## src/rtl/cpu_seq_ctrl.sv

```systemverilog
// cpu_seq_ctrl - multi-cycle FETCH/DECODE/EXEC/WB sequencer for the RV32 datapath.
//
// Fetches each instruction over a req/ack handshake to instruction memory, then
// walks it through DECODE, EXEC and WB. It gates the IR, PC and register-file
// write enables. It supports free-running (start_i level), single-step (step_i
// pulse in IDLE) and a terminal HALT on the SYSTEM opcode.
//
// Optional feature macro: SEQ_TIMEOUT_EN
//   defined   : a fetch-wait counter sends the sequencer to ERR after
//               2**TIMEOUT_W-1 un-acked FETCH cycles (2**TIMEOUT_W FETCH cycles in all)
//   undefined : FETCH waits indefinitely, err_o is tied 0
//
// Ports
//   clk_i       clock, rising edge
//   rst_i       asynchronous active-low reset
//   start_i     run enable (level)
//   step_i      single-step request, honoured only in IDLE
//   opcode_i    inst[6:0] from the instruction register
//   regwrite_i  RegWrite from Control
//   imem_ack_i  instruction memory data valid
//   imem_req_o  fetch request (held until ack)
//   ir_we_o     load instruction register (FETCH and ack)
//   pc_we_o     load PC with PC+4 (WB)
//   reg_we_o    register-file write enable (WB and regwrite_i)
//   busy_o      registered: in FETCH/DECODE/EXEC/WB
//   halted_o    registered: in HALT
//   err_o       registered: in ERR
//   retired_o   instructions completed through WB (wraps)
module cpu_seq_ctrl #(
  parameter int unsigned TIMEOUT_W = 4,
  parameter int unsigned CNT_W     = 32
) (
  input  logic             clk_i,
  input  logic             rst_i,
  input  logic             start_i,
  input  logic             step_i,
  input  logic [6:0]       opcode_i,
  input  logic             regwrite_i,
  input  logic             imem_ack_i,
  output logic             imem_req_o,
  output logic             ir_we_o,
  output logic             pc_we_o,
  output logic             reg_we_o,
  output logic             busy_o,
  output logic             halted_o,
  output logic             err_o,
  output logic [CNT_W-1:0] retired_o
);

  localparam logic [6:0] OpSystem = 7'b1110011;

  typedef enum logic [2:0] {
    S_IDLE,
    S_FETCH,
    S_DECODE,
    S_EXEC,
    S_WB,
    S_HALT,
    S_ERR
  } state_t;

  state_t           state_q, state_d;
  logic             step_q, step_d;
  logic [CNT_W-1:0] ret_q, ret_d;
  logic             busy_q, halted_q, err_q;

`ifdef SEQ_TIMEOUT_EN
  logic [TIMEOUT_W-1:0] cnt_q, cnt_d;
`endif

  always_comb begin
    state_d    = state_q;
    step_d     = step_q;
    ret_d      = ret_q;
    imem_req_o = 1'b0;
    ir_we_o    = 1'b0;
    pc_we_o    = 1'b0;
    reg_we_o   = 1'b0;
`ifdef SEQ_TIMEOUT_EN
    cnt_d      = cnt_q;
`endif
    case (state_q)
      S_IDLE: begin
        if (start_i) begin
          state_d = S_FETCH;
          step_d  = 1'b0;
        end else if (step_i) begin
          state_d = S_FETCH;
          step_d  = 1'b1;
        end
      end
      S_FETCH: begin
        imem_req_o = 1'b1;
        if (imem_ack_i) begin
          ir_we_o = 1'b1;
          state_d = S_DECODE;
`ifdef SEQ_TIMEOUT_EN
          cnt_d   = '0;
`endif
        end
`ifdef SEQ_TIMEOUT_EN
        else if (cnt_q == '1) begin
          state_d = S_ERR;
        end else begin
          cnt_d = cnt_q + 1'b1;
        end
`endif
      end
      S_DECODE: state_d = (opcode_i == OpSystem) ? S_HALT : S_EXEC;
      S_EXEC:   state_d = S_WB;
      S_WB: begin
        pc_we_o  = 1'b1;
        reg_we_o = regwrite_i;
        ret_d    = ret_q + 1'b1;
        state_d  = (step_q || !start_i) ? S_IDLE : S_FETCH;
      end
      S_HALT:  state_d = S_HALT;
      S_ERR:   state_d = S_ERR;
      default: state_d = S_IDLE;
    endcase
  end

  always_ff @(posedge clk_i or negedge rst_i) begin
    if (!rst_i) begin
      state_q  <= S_IDLE;
      step_q   <= 1'b0;
      ret_q    <= '0;
      busy_q   <= 1'b0;
      halted_q <= 1'b0;
      err_q    <= 1'b0;
    end else begin
      state_q  <= state_d;
      step_q   <= step_d;
      ret_q    <= ret_d;
      // Decodes are taken from the next state so the flops track state_q exactly.
      busy_q   <= (state_d == S_FETCH) || (state_d == S_DECODE) ||
                  (state_d == S_EXEC)  || (state_d == S_WB);
      halted_q <= (state_d == S_HALT);
      err_q    <= (state_d == S_ERR);
    end
  end

`ifdef SEQ_TIMEOUT_EN
  always_ff @(posedge clk_i or negedge rst_i) begin
    if (!rst_i) cnt_q <= '0;
    else        cnt_q <= cnt_d;
  end
  assign err_o = err_q;
`else
  assign err_o = 1'b0;
`endif

  assign busy_o    = busy_q;
  assign halted_o  = halted_q;
  assign retired_o = ret_q;

endmodule

```

## config.mk

```make
export PLATFORM = asap7
export DESIGN_NAME = cpu_seq_ctrl
export DESIGN_NICKNAME = d
export VERILOG_FILES = /design/src/rtl/cpu_seq_ctrl.sv
export SDC_FILE = /design/constraint.sdc
export NUM_CORES = 1
export LEC_CHECK = 0
export ABC_CLOCK_PERIOD_IN_PS = 295
export BUFFER_PORTS_ARGS = -buffer_cell BUFx4_ASAP7_75t_R
export CAP_MARGIN = 5
export CORE_MARGIN = 1
export CORE_UTILIZATION = 55
export CORNER = BC
export CTS_CLUSTER_SIZE = 20
export DETAILED_ROUTE_END_ITERATION = 10
export PLACE_DENSITY = 0.82
export SLEW_MARGIN = 15
export SYNTH_ARGS = -nofsm -noshare
export SYNTH_HDL_FRONTEND = slang
export SYNTH_SLANG_ARGS = --single-unit
export TNS_END_PERCENT = 30
```

## constraint.sdc

```tcl
# times in ps, capacitances in fF
create_clock -name clk_i -period 295 [get_ports clk_i]
set_input_delay 59 -clock clk_i [delete_from_list [all_inputs] [get_ports clk_i]]
set_output_delay 59 -clock clk_i [all_outputs]
set_load 1 [all_outputs]
```

After elaboration in Yosys (flattened, before gate mapping) --
Index checks and enable logic that the tools add are counted.
Cells by class: add/sub/neg operators 1, equality and inequality tests 12, muxes and demuxes 13, reductions and logical operators 8
Operators by type and width (count):
- $add A32 B1 Y32 const B | 1
- $pmux W3 S7 | 1
- $eq A3 B3 Y1 const B | 5
- $eq A3 B2 Y1 const B | 4
- $mux W3 | 4
- $mux W1 | 8
- $eq A7 B7 Y1 const B | 1
- $eq A3 B1 Y1 const B | 2
- $logic_or A1 B1 Y1 | 4
- $logic_not A3 Y1 | 1
- $reduce_and A2 Y1 | 1
- $reduce_bool A2 Y1 | 1
- $logic_not A1 Y1 | 1
Storage, ports and cells: flip-flop bits (word level) 38, bits of input ports 13, word-level logic and storage cells 39

Logic depth before layout (Yosys ltp) --
Gate-level depths: netlist of the first run.
depth in word-level cells 8, mapped depth 8

Least setup slack after synthesis of the first run --
Ideal clock, no wire load.
path type reg2reg, start point register ret_q[9], in the netlist retired_o[9], end point register ret_q[28], in the netlist retired_o[28], setup time 14.7 ps, arrival 214.1 ps, required time 280.3 ps, slack 66.3 ps, stages on the path, launching flop included 6, path through DFFASRHQNx1 OR4x2 OR5x1 OR5x1 OR5x1 XNOR2x2
On the way: longest elaborated chain between the ends 1
RTL lines:
- start: declaration | line 64 | logic [CNT_W-1:0] ret_q, ret_d;
- start signal: assignment | line 134 | ret_q <= ret_d;
- $add A32 B1 Y32 | line 114 | ret_d = ret_q + 1'b1;
No other way between the ends. A chain may end at the register's enable or synchronous reset.

Worst setup path in the final report of the first run --
start point register state_q[2], end point output reg_we_o
On the way: longest elaborated chain between the ends 2
RTL lines:
- start: declaration | line 62 | state_t state_q, state_d;
- start signal: assignment | line 132 | state_q <= state_d;
- $eq A3 B3 Y1 | line 82 | case (state_q)
- $mux W1 | line 82
- end: declaration | line 43 | output logic reg_we_o,
No other way between the ends.

==> out/qor.csv, run 1 <==
stage,metric,value,unit
global_routing,via count of the first global-routing pass,2049,
placed_design,I/O Buffers,50,
global_routing,M4 Usage GRT,4.099,%
sta,count of final hold-check violations,0,
detailed_routing,violation count after the first detailed-route iteration,62,
min_path,worst min-delay path category,primary input to async pin,
clock_tree,TritonCTS Buffers,5,
sta,fmax,3.981,GHz
die,IO Pins,52,
global_routing,maximum number of pins on one net before global-route repair,39,
pwr,sequential share of power,36.2,%
clock_tree,maximum clock path buffer count,2,
cells_and_area,area growth from synthesis to layout,28.81,%
cells_and_area,post-route design area,38.72,um^2
global_routing,global routing M3 resource utilization,15.99,%
clock_tree,buffer cell driving the clock tree root,BUFx2_ASAP7_75t_R,
yosys,sequential element share of the synthesized area,47.91,%
detailed_routing,total wire length after detailed routing,540,um
sta,worst slew pin tran,78.31,ps
detailed_routing,Post-DRT Antenna Nets,0,
clock_tree,Sinks on Clock Net,38,
yosys,mean instance size in the synthesized netlist,0.1503,um^2
cells_and_area,final core occ,72.33,%
pwr,largest voltage drop on the vdd net,3.720,mV
global_routing,"Remaining Overflow, GRT",0,
die,Initial Utilization,56.15,%
detailed_routing,DRC violations left,0,
sta,RSZ-0062 raised after global routing,no,
yosys,cell type contributing the most total cell area after synthesis,DFFASRHQNx1_ASAP7_75t_R,
detailed_routing,First-pass DRT Iterations,4,
critical_path,CP arrival,192,ps
pwr,portion of total power attributed to the clock network,26.0,%
detailed_routing,vias per cell,6.000,
global_routing,M2 global-route usage,17.63,%
pwr,Switching Power,0.1778,mW
cells_and_area,share of layout cells above drive strength 1,37.80,%
detailed_routing,routed length per placed instance,1.565,um
critical_path,Crit Path Max Fanout,10,
pwr,power per cell area,13090,nW/um^2
yosys,total number of yosys warnings,1,
cells_and_area,number of nets at the end of the flow,303,
detailed_routing,via count,2070,
yosys,Post-Syn Instances,200,
sta,Fin Setup TNS,0,ps
run,max cap viols,0,
pwr,switching share of power,35.07,%
clock_tree,hold-fix buffers at CTS,0,
clock_tree,number of setup buffers added after CTS,0,
clock_tree,depth of the CTS H-tree,2,
sta,post-layout min period,251.2,ps
outcome,outcome,"finished, final reports clean",
sta,share of the clock period used by the worst path after layout,85.15,%
cells_and_area,total of fill cells in the finished design,287,
die,placeable core region,53.54,um^2
sta,normalized max-slew margin,75.53,%
die,Die ar.,88.23,um^2
clock_tree,number of gates given a new drive strength after cts,0,
critical_path,crit path launch type,flop,
sta,Setup Viol. Count Final,0,
placed_design,placed instance area,37.86,um^2
critical_path,crit path kind,flop to output pin,
sta,worst clock skew,4.183,ps
critical_path,biggest cell delay along the critical path,47,ps
critical_path,slowest library cell on the worst path,DFFASRHQNx1_ASAP7_75t_R,
yosys,most area-consuming cells after synthesis,"DFFASRHQNx1_ASAP7_75t_R 48%, XNOR2x2_ASAP7_75t_R 13%, OR4x1_ASAP7_75t_R 5.4%, INVx1_ASAP7_75t_R 5.2%, OR3x1_ASAP7_75t_R 3.5%",
global_routing,wire length of the first global-routing pass,923,um
placed_design,final weighted congestion in routability-driven placement,0.5061,
critical_path,critical path endpoint category,output pin,
clock_tree,clock tree from TritonCTS,built,
global_routing,GRT Total Usage,8.293,%
global_routing,most used routing layer,M2,
pwr,internal portion of total power,0.3292,mW
pwr,total power,0.5071,mW
cells_and_area,antenna cell count,0,
clock_tree,clock transition at the registers of the reported paths,28,ps
critical_path,required time of the critical path,236,ps
clock_tree,source-to-sink clock delay at the later pin of the worst-skew pair,41,ps
yosys,count of state elements after synthesis,38,
yosys,Mapped Area,30.06,um^2
die,die extent in x,9.393,um
die,overall die height,9.393,um
die,Cell Rows,27,
sta,Final Max Slew Viols,0,
pwr,combinational cell fraction of total power,37.8,%
yosys,top cell type's share of synthesized area,47.91,%
pwr,static power due to leakage,20.57,nW
yosys,distinct cell type count of the synthesized netlist,30,
critical_path,"Cell Chain, Critical Path",BUFx3 -> INVx1 -> AND3x1 -> AND2x2 -> BUFx4,
placed_design,Detail Placement HPWL,426.6,um
==> worst paths after layout <==
kind                                   start             to  cells after the start  slack [ps]
worst max register to register  retired_o[8]  retired_o[20]                      5          54
worst min register to register        step_q         step_q                      1          41
worst max-delay path              state_q[2]       reg_we_o                      5          44
worst min-delay path                   rst_i   retired_o[6]                      1          25
max in group asynchronous              rst_i         step_q                      1         245
min in group clk_i                   start_i         step_q                      2          27
==> critical path: cells and delay by family, from the launching register on <==
kind                   cells  cell delay [ps]
buffers and inverters      3               53
DFF                        1               47
and+or+nand+nor            2               51
==> cell usage in the layout, fill, tap and decap left out <==
| cell type | synthesis | layout |
|---|---|---|
| AND2x2_ASAP7_75t_R | 7 | 7 |
| AND3x1_ASAP7_75t_R | 5 | 5 |
| AND4x1_ASAP7_75t_R | 1 | 1 |
| AO21x1_ASAP7_75t_R | 4 | 4 |
| AO32x1_ASAP7_75t_R | 1 | 1 |
| AOI21x1_ASAP7_75t_R | 1 | 1 |
| AOI22x1_ASAP7_75t_R | 1 | 1 |
| BUFx12_ASAP7_75t_R | 0 | 1 |
| BUFx2_ASAP7_75t_R | 4 | 5 |
| BUFx3_ASAP7_75t_R | 0 | 4 |
| BUFx4_ASAP7_75t_R | 0 | 50 |
| BUFx8_ASAP7_75t_R | 0 | 1 |
| DFFASRHQNx1_ASAP7_75t_R | 38 | 38 |
| INVx1_ASAP7_75t_R | 36 | 36 |
| INVx2_ASAP7_75t_R | 1 | 1 |
| INVx3_ASAP7_75t_R | 1 | 1 |
| INVx4_ASAP7_75t_R | 0 | 1 |
| NAND2x1_ASAP7_75t_R | 5 | 5 |
| NOR2x1_ASAP7_75t_R | 7 | 7 |
| OA211x2_ASAP7_75t_R | 1 | 1 |
| OA21x2_ASAP7_75t_R | 2 | 2 |
| OAI21x1_ASAP7_75t_R | 3 | 3 |
| OR2x2_ASAP7_75t_R | 6 | 6 |
| OR3x1_ASAP7_75t_R | 12 | 12 |
| OR3x2_ASAP7_75t_R | 2 | 2 |
| OR3x4_ASAP7_75t_R | 1 | 1 |
| OR4x1_ASAP7_75t_R | 16 | 16 |
| OR4x2_ASAP7_75t_R | 2 | 2 |
| OR5x1_ASAP7_75t_R | 8 | 8 |
| TIEHIx1_ASAP7_75t_R | 1 | 38 |
| TIELOx1_ASAP7_75t_R | 1 | 1 |
| XNOR2x1_ASAP7_75t_R | 4 | 4 |
| XNOR2x2_ASAP7_75t_R | 25 | 25 |
==> registers in the layout, summed over array words and instances, names as in the netlist <==
register,flops
state_q,3
step_q,1
halted_o,1
busy_o,1
retired_o,32
==> cells by family (layout without fill, tap and decap cells) <==
| kind of cell | after synthesis | in the layout | synth area share (%) |
|---|---|---|---|
| and+or+nand+nor | 72 | 72 | 22.99 |
| buffers and inverters | 46 | 100 | 8.487 |
| DFF | 38 | 38 | 47.91 |
| xor gates and xnor gates | 29 | 29 | 15.66 |
| AOI/OAI and AO/OA | 13 | 13 | 4.656 |
| other | 2 | 39 | 0.2910 |
==> power groups by stage <==
| stage | registers [mW] | clock network (mW) | logic [mW] |
|---|---|---|---|
| final | 0.183 | 0.132 | 0.192 |
| after floorplan | 0.183 | 0 | 0.145 |
| after global routing | 0.186 | 0.138 | 0.201 |
| after CTS | 0.184 | 0.131 | 0.192 |
| after detailed placement | 0.188 | 0 | 0.191 |
| after global placement | 0.187 | 0 | 0.190 |
==> layout make-up <==
cell class | count | area, um^2 | area share, %
Clock inverter | 1 | 0.08748 | 0.2259
Inverter | 38 | 1.706 | 4.405
Tie cell | 39 | 1.706 | 4.405
Timing Repair Buffer | 54 | 5.453 | 14.08
Tap cell | 54 | 1.575 | 4.066
Multi-Input combinational cell | 114 | 13.02 | 33.62
Sequential cell | 38 | 14.41 | 37.20
Clock buffer | 7 | 0.7727 | 1.995
==> per-layer routing <==
layer	wire [um]	up-vias
M7	0	-
M3	263	145
M6	0	0
M1	-	786
M4	64	36
M2	189	1103
M5	23	0
==> stage by stage <==
stage | instances | hold WS, ps | worst slack (ps)
2_1_floorplan | 237 | 38.48 | 66.26
3_3_place_gp | 337 | 40.15 | 60.25
3_5_place_dp | 337 | 40.29 | 57.39
4_1_cts | 345 | 26.64 | 43.91
5_1_grt | 345 | 24.60 | 35.27
6_report | 345 | 25.46 | 43.80
==> synth_stat cells <==
master	instances
AND2x2_ASAP7_75t_R	7
AND3x1_ASAP7_75t_R	5
AND4x1_ASAP7_75t_R	1
AO21x1_ASAP7_75t_R	4
AO32x1_ASAP7_75t_R	1
AOI21x1_ASAP7_75t_R	1
AOI22x1_ASAP7_75t_R	1
BUFx2_ASAP7_75t_R	4
BUFx4f_ASAP7_75t_R	1
BUFx6f_ASAP7_75t_R	3
DFFASRHQNx1_ASAP7_75t_R	38
INVx1_ASAP7_75t_R	36
INVx2_ASAP7_75t_R	1
INVx3_ASAP7_75t_R	1
NAND2x1_ASAP7_75t_R	5
NOR2x1_ASAP7_75t_R	7
OA211x2_ASAP7_75t_R	1
OA21x2_ASAP7_75t_R	2
OAI21x1_ASAP7_75t_R	3
OR2x2_ASAP7_75t_R	6
OR3x1_ASAP7_75t_R	12
OR3x2_ASAP7_75t_R	2
OR3x4_ASAP7_75t_R	1
OR4x1_ASAP7_75t_R	16
OR4x2_ASAP7_75t_R	2
OR5x1_ASAP7_75t_R	8
TIEHIx1_ASAP7_75t_R	1
TIELOx1_ASAP7_75t_R	1
XNOR2x1_ASAP7_75t_R	4
XNOR2x2_ASAP7_75t_R	25
No activity file was read; power rests on OpenSTA's default activity.
==> run 2, diff against run 1 <==
--- a/config.mk
+++ b/config.mk
@@ -6,7 +6,6 @@
 export NUM_CORES = 1
 export LEC_CHECK = 0
-export ABC_CLOCK_PERIOD_IN_PS = 295
+export ABC_CLOCK_PERIOD_IN_PS = 280
 export BUFFER_PORTS_ARGS = -buffer_cell BUFx4_ASAP7_75t_R
-export CAP_MARGIN = 5
 export CORE_MARGIN = 1
 export CORE_UTILIZATION = 55
==> constraint.sdc (replaced) <==
# times in ps, capacitances in fF
create_clock -name clk_i -period 280 [get_ports clk_i]
set_input_delay 42 -clock clk_i [delete_from_list [all_inputs] [get_ports clk_i]]
set_output_delay 42 -clock clk_i [all_outputs]
set_load 1 [all_outputs]
==> run 2 against run 1 <==
Utilization fell by 0.52 points. Sequential share of layout area up 0.27 points. Count of clock-buffer cells in the layout did not move. Combinational power grew 4%. Routed wire length shrank 2.2%. Worst setup slack got worse by 3.5 ps. Via count is essentially flat. Hold slack got worse by 16 ps. Critical endpoint is now retired_o[20]. Largest power group unchanged. Highest routed layer unchanged.
==> out/qor.csv, run 2 (synthesis gave the netlist of run 1 again) <==
stage,metric,value,unit
cells_and_area,Finished Layout Cells,345,
sta,share of the clock period used by the worst path after layout,85.60,%
critical_path,required time of the critical path,307,ps
sta,Setup Viol. Count Final,0,
detailed_routing,vias per cell,6.006,
cells_and_area,most frequent standard cell in the layout excluding fill and tap cells,BUFx4_ASAP7_75t_R,
detailed_routing,Post-DRT Antenna Nets,0,
pwr,total power,0.4963,mW
die,overall die height,9.393,um
critical_path,crit path kind,flop to flop,
detailed_routing,total wire length after detailed routing,528,um
critical_path,launch point of the critical path,retired_o[9],
global_routing,GRT Total Usage,7.708,%
die,IO Pins,52,
placed_design,I/O Buffers,50,
placed_design,post-placement worst setup slack,45.27,ps
detailed_routing,First-pass DRT Iterations,3,
sta,Final Max Slew Viols,0,
die,Initial Utilization,56.15,%
clock_tree,TritonCTS Buffers,5,
outcome,outcome,"finished, final reports clean",
die,placeable core region,53.54,um^2
cells_and_area,area growth from synthesis to layout,27.89,%
clock_tree,clock tree from TritonCTS,built,
clock_tree,Sinks on Clock Net,38,
detailed_routing,DRC violations left,0,
detailed_routing,violation count after the first detailed-route iteration,17,
critical_path,reg-to-reg critical path startpoint,retired_o[9],
global_routing,wire length of the first global-routing pass,861,um
min_path,worst min-delay path category,primary input to async pin,
detailed_routing,routed length per placed instance,1.530,um
placed_design,number of cells after detailed placement,337,
clock_tree,number of gates given a new drive strength after cts,0,
clock_tree,clock transition at the registers of the reported paths,26,ps
global_routing,maximum number of pins on one net before global-route repair,39,
critical_path,critical path endpoint category,flop,
critical_path,Crit Path Max Fanout,7,
global_routing,via count of the first global-routing pass,1937,
clock_tree,number of setup buffers added after CTS,0,
global_routing,M2 global-route usage,15.95,%
placed_design,Detail Placement HPWL,420.9,um
sta,worst slew pin tran,71.99,ps
detailed_routing,via count,2072,
die,die extent in x,9.393,um
sta,Fin Setup TNS,0,ps
sta,RSZ-0062 raised after global routing,no,
die,Cell Rows,27,
run,max cap viols,0,
die,Die ar.,88.23,um^2
global_routing,global routing M3 resource utilization,15.53,%
clock_tree,buffer cell driving the clock tree root,BUFx2_ASAP7_75t_R,
cells_and_area,antenna cell count,0,
critical_path,crit path launch type,flop,
global_routing,"Remaining Overflow, GRT",0,
cells_and_area,total of fill cells in the finished design,281,
cells_and_area,number of nets at the end of the flow,303,
cells_and_area,highest-count cells in the layout ignoring fill and taps,"50 x BUFx4_ASAP7_75t_R, 38 x DFFASRHQNx1_ASAP7_75t_R, 38 x TIEHIx1_ASAP7_75t_R, 36 x INVx1_ASAP7_75t_R, 25 x XNOR2x2_ASAP7_75t_R",
critical_path,CP arrival,267,ps
sta,worst clock skew,4.149,ps
pwr,static power due to leakage,20.26,nW
cells_and_area,"flip-flop count of the largest register, all copies and words added",32,
cells_and_area,share of layout cells above drive strength 1,37.80,%
pwr,largest voltage drop on the vdd net,3.141,mV
global_routing,M4 Usage GRT,3.400,%
clock_tree,maximum clock path buffer count,2,
clock_tree,hold-fix buffers at CTS,0,
clock_tree,depth of the CTS H-tree,2,
sta,fmax,4.172,GHz
pwr,power per cell area,12910,nW/um^2
sta,post-layout min period,239.7,ps
global_routing,most used routing layer,M2,
sta,count of final hold-check violations,0,
sta,normalized max-slew margin,77.50,%
clock_tree,source-to-sink clock delay at the later pin of the worst-skew pair,39,ps
sta,final worst setup slack,40.32,ps
placed_design,final weighted congestion in routability-driven placement,0.5061,
[run 2: layer usage]
metal	routed length (um)	part of all wire, %	vias to the layer above
M1	-	-	789
M2	185	35	1115
M3	267	51	140
M4	55	10	28
M5	21	4.0	0
M6	0	0	0
M7	0	0	-
[run 2: final cells by class]
class	instances	area (um^2)	share of cell area, %
tie cells	39	1.706	4.437
inverters	38	1.706	4.437
repair buffers	54	5.453	14.18
multi-input cells	114	13.02	33.86
flip-flops and latches	38	14.41	37.47
clock buffers	7	0.5103	1.327
well taps	54	1.575	4.096
clock inverters	1	0.07290	0.1896
[run 2: worst max-delay path, stage by stage (launching register included)]
cell,delay [ps]
DFFASRHQNx1_ASAP7_75t_R,60
OR4x2_ASAP7_75t_R,35
OR5x1_ASAP7_75t_R,32
OR5x1_ASAP7_75t_R,42
OR5x1_ASAP7_75t_R,36
XNOR2x2_ASAP7_75t_R,22
[run 2: final timing paths]
| check | endpoint | slack, ps | depth (start not counted) |
|---|---|---|---|
| worst max-delay path | retired_o[20] | 40 | 5 |
| worst min-delay path | retired_o[5] | 9 | 1 |
| worst max register to register | retired_o[20] | 40 | 5 |
| worst min register to register | step_q | 42 | 1 |
| max in group asynchronous | busy_o | 248 | 1 |
| min in group clk_i | step_q | 11 | 2 |
[run 2: report_power, final]
group	total [mW]	switching, mW	internal [mW]
sequential	0.195	0.0261	0.169
clock	0.101	0.0661	0.0351
combinational	0.200	0.0889	0.111
[run 2: stage by stage]
stage | utilization (%) | cell area, um^2 | hold slack (ps)
final | 71.81 | 38.45 | 9.239
after global placement | 70.72 | 37.86 | 40.24
after global routing | 71.81 | 38.45 | 7.219
after floorplan | - | 31.68 | 25.10
after CTS | 71.81 | 38.45 | 10.41
after detailed placement | 70.72 | 37.86 | 40.87
==> run 3, diff against run 2 <==
- ABC_AREA: not set -> 1
- CORE_UTILIZATION: 55 -> 57
- SKIP_CTS_REPAIR_TIMING: not set -> 1
==> run 3 against run 2 <==
Clock power rose by 36%. Sequential share of layout area fell by 7.5 points. Area after synthesis rose by 31%. Routed wire length rose by 25%. Hold slack improved by 1.6 ps. Count of clock-buffer cells in the layout did not move. Design area rose by 25%. First-iteration DRC count rose by 65%. Clock skew rose by 0.12 ps. Sequential power rose by 10%. Flip-flop and latch count did not move. Largest cell class is now multi-input gates. Highest routed layer unchanged.
==> out/qor.csv, run 3 <==
stage,metric,value,unit
outcome,outcome,"finished, final reports clean",
clock_tree,Sinks on Clock Net,38,
detailed_routing,M2 Wirelength,247,um
critical_path,reg-to-reg critical path startpoint,state_q[1],
yosys,distinct cell type count of the synthesized netlist,28,
yosys,most instantiated flip-flop cell in the synthesis netlist,DFFASRHQNx1_ASAP7_75t_R,
detailed_routing,violation count after the first detailed-route iteration,28,
sta,RSZ-0062 raised after global routing,no,
sta,Setup Viol. Count Final,0,
clock_tree,TritonCTS Buffers,5,
die,placeable core region,66.92,um^2
pwr,portion of total power attributed to the clock network,23.7,%
sta,Final Max Slew Viols,0,
global_routing,wire length of the first global-routing pass,1.114,mm
critical_path,required time of the critical path,238,ps
sta,normalized max-slew margin,76.60,%
critical_path,slowest library cell on the worst path,DFFASRHQNx1_ASAP7_75t_R,
sta,post-layout min period,259.4,ps
sta,Fin Setup TNS,0,ps
sta,worst slew pin tran,74.87,ps
cells_and_area,most frequent standard cell in the layout excluding fill and tap cells,BUFx4_ASAP7_75t_R,
detailed_routing,routed length per placed instance,1.536,um
clock_tree,maximum clock path buffer count,2,
sta,count of final hold-check violations,0,
cells_and_area,share of layout cells above drive strength 1,33.96,%
yosys,most repeated cell in the gate-level netlist after synthesis,INVx1_ASAP7_75t_R,
cells_and_area,area growth from synthesis to layout,21.68,%
global_routing,global routing M3 resource utilization,16.64,%
yosys,Mapped Area,39.48,um^2
yosys,Synth top cells by count,"48 x INVx1_ASAP7_75t_R, 46 x NOR2x1_ASAP7_75t_R, 38 x DFFASRHQNx1_ASAP7_75t_R",
placed_design,Detail Placement HPWL,552.7,um
pwr,internal portion of total power,0.3430,mW
yosys,Post-Syn Instances,281,
pwr,power per cell area,12080,nW/um^2
critical_path,CP arrival,217,ps
yosys,fraction of synthesis flops using an asynchronous set or reset pin,100.0,%
detailed_routing,First-pass DRT Iterations,3,
yosys,count of state elements after synthesis,38,
pwr,Switching Power,0.2373,mW
run,max cap viols,0,
critical_path,Crit Path Max Fanout,13,
yosys,top cell type's share of synthesized area,36.48,%
global_routing,GRT Total Usage,8.057,%
global_routing,"Remaining Overflow, GRT",0,
pwr,switching share of power,40.89,%
detailed_routing,vias per cell,5.715,
placed_design,final weighted congestion in routability-driven placement,0.5652,
pwr,total power,0.5804,mW
cells_and_area,number of nets at the end of the flow,383,
yosys,total number of yosys warnings,1,
detailed_routing,M4 wire length,47,um
detailed_routing,via count,2463,
clock_tree,buffer cell driving the clock tree root,BUFx2_ASAP7_75t_R,
pwr,combinational cell fraction of total power,39.3,%
global_routing,maximum number of pins on one net before global-route repair,39,
critical_path,crit path launch type,flop,
clock_tree,clock tree from TritonCTS,built,
die,IO Pins,52,
global_routing,via count of the first global-routing pass,2448,
detailed_routing,Post-DRT Antenna Nets,0,
detailed_routing,total wire length after detailed routing,662,um
cells_and_area,"flip-flop count of the largest register, all copies and words added",32,
clock_tree,clock transition at the registers of the reported paths,28,ps
pwr,sequential share of power,37.0,%
yosys,most area-consuming cells after synthesis,"DFFASRHQNx1_ASAP7_75t_R 36%, NOR2x1_ASAP7_75t_R 10%, XOR2x2_ASAP7_75t_R 10%, NAND3x1_ASAP7_75t_R 6.5%, NAND2x1_ASAP7_75t_R 5.8%",
critical_path,crit path kind,flop to output pin,
sta,fmax,3.855,GHz
sta,share of the clock period used by the worst path after layout,92.63,%
yosys,mean instance size in the synthesized netlist,0.1405,um^2
placed_design,I/O Buffers,50,
cells_and_area,final core occ,71.79,%
min_path,worst min-delay path category,primary input to async pin,
yosys,sequential element share of the synthesized area,36.48,%
cells_and_area,total of fill cells in the finished design,378,
sta,worst clock skew,4.270,ps
die,Die ar.,106.5,um^2
global_routing,M2 global-route usage,17.04,%
global_routing,M4 Usage GRT,2.657,%
clock_tree,source-to-sink clock delay at the later pin of the worst-skew pair,40,ps
clock_tree,depth of the CTS H-tree,2,
pwr,static power due to leakage,23.76,nW
critical_path,critical path endpoint category,output pin,
yosys,cell type contributing the most total cell area after synthesis,DFFASRHQNx1_ASAP7_75t_R,
die,overall die height,10.32,um
die,Cell Rows,30,
die,die extent in x,10.32,um
detailed_routing,wire length on M3,344,um
critical_path,"Cell Chain, Critical Path",NAND2x2 -> NOR2x2 -> AND2x2 -> BUFx4,
pwr,largest voltage drop on the vdd net,3.459,mV
detailed_routing,DRC violations left,0,
critical_path,biggest cell delay along the critical path,71,ps
global_routing,most used routing layer,M2,
die,Initial Utilization,59.00,%
cells_and_area,antenna cell count,0,
cells_and_area,highest-count cells in the layout ignoring fill and taps,"50 x BUFx4_ASAP7_75t_R, 48 x INVx1_ASAP7_75t_R, 46 x NOR2x1_ASAP7_75t_R, 38 x DFFASRHQNx1_ASAP7_75t_R, 38 x TIEHIx1_ASAP7_75t_R",
critical_path,launch point of the critical path,state_q[1],
run 3: changes by cell type in the layout (fill, tap and decap cells not counted), moves of 8 or more:
cell / previous run / this run
INVx1_ASAP7_75t_R: 36 / 48
XOR2x2_ASAP7_75t_R: 0 / 25
NAND2x1_ASAP7_75t_R: 5 / 26
NAND3x1_ASAP7_75t_R: 0 / 16
OR3x1_ASAP7_75t_R: 12 / 0
XNOR2x2_ASAP7_75t_R: 25 / 0
AND2x2_ASAP7_75t_R: 7 / 17
OR5x1_ASAP7_75t_R: 8 / 0
OR4x1_ASAP7_75t_R: 16 / 0
NOR2x1_ASAP7_75t_R: 7 / 46
run 3: worst max-delay path, delay by kind of cell (launching register included):
family        cells  cell delay (ps)
buf+inv           1               18
flops             1               71
simple gates      3               84
run 3: path summary, 6_finish.rpt:
path	to	slack (ps)	depth (start not counted)
hold / removal	state_q[1]	11	1
setup / recovery	reg_we_o	21	4
max in group asynchronous	retired_o[4]	249	1
setup reg to reg	retired_o[14]	49	5
hold reg to reg	retired_o[15]	47	1
min in group clk_i	state_q[0]	25	3
run 3: cell families (layout without fill, tap and decap cells):
logic type             after synthesis  count (layout)  share of synthesized area [%]
XOR/XNOR                            26              26                          10.60
AO/OA/AOI/OAI                       15              15                          4.210
AND/OR/NAND/NOR                    143             143                          40.62
buffers and inverters               57             110                          7.866
flip-flops                          38              38                          36.48
other                                2              39                         0.2216
run 3: cell type report:
type                       instances  area [um^2]  share of cell area, %
tie                               39        1.706                  3.551
sequential                        38        14.41                  29.98
clock inverter                     1      0.08748                 0.1821
timing repair buffer              50        5.103                  10.62
tap                               60        1.750                  3.642
clock buffer                       7       0.7727                  1.608
multi-input combinational        184        21.88                  45.55
inverter                          52        2.333                  4.856
run 3: power groups by stage:
stage | clock, mW | sequential (mW) | combinational, mW
2_1_floorplan | 0 | 0.197 | 0.210
3_3_place_gp | 0 | 0.218 | 0.227
3_5_place_dp | 0 | 0.219 | 0.228
4_1_cts | 0.140 | 0.215 | 0.229
5_1_grt | 0.146 | 0.217 | 0.239
6_report | 0.137 | 0.215 | 0.228
run 3: per-stage QoR:
| step | cells | instance area [um^2] | setup WS (ps) | hold WS, ps |
|---|---|---|---|---|
| after global routing | 431 | 48.04 | 12.95 | 8.575 |
| final | 431 | 48.04 | 20.62 | 10.80 |
| after CTS | 431 | 48.04 | 19.89 | 11.23 |
| after floorplan | 318 | 41.10 | 98.32 | 25.10 |
| after detailed placement | 423 | 47.18 | 56.24 | 47.08 |
| after global placement | 423 | 47.18 | 60.41 | 47.15 |
run 3: layer usage:
layer  share of wire (%)  vias up
M7                     0        -
M6                     0        0
M2                    37     1349
M3                    52      110
M5                   3.2        0
M4                   7.1       25
M1                     -      979
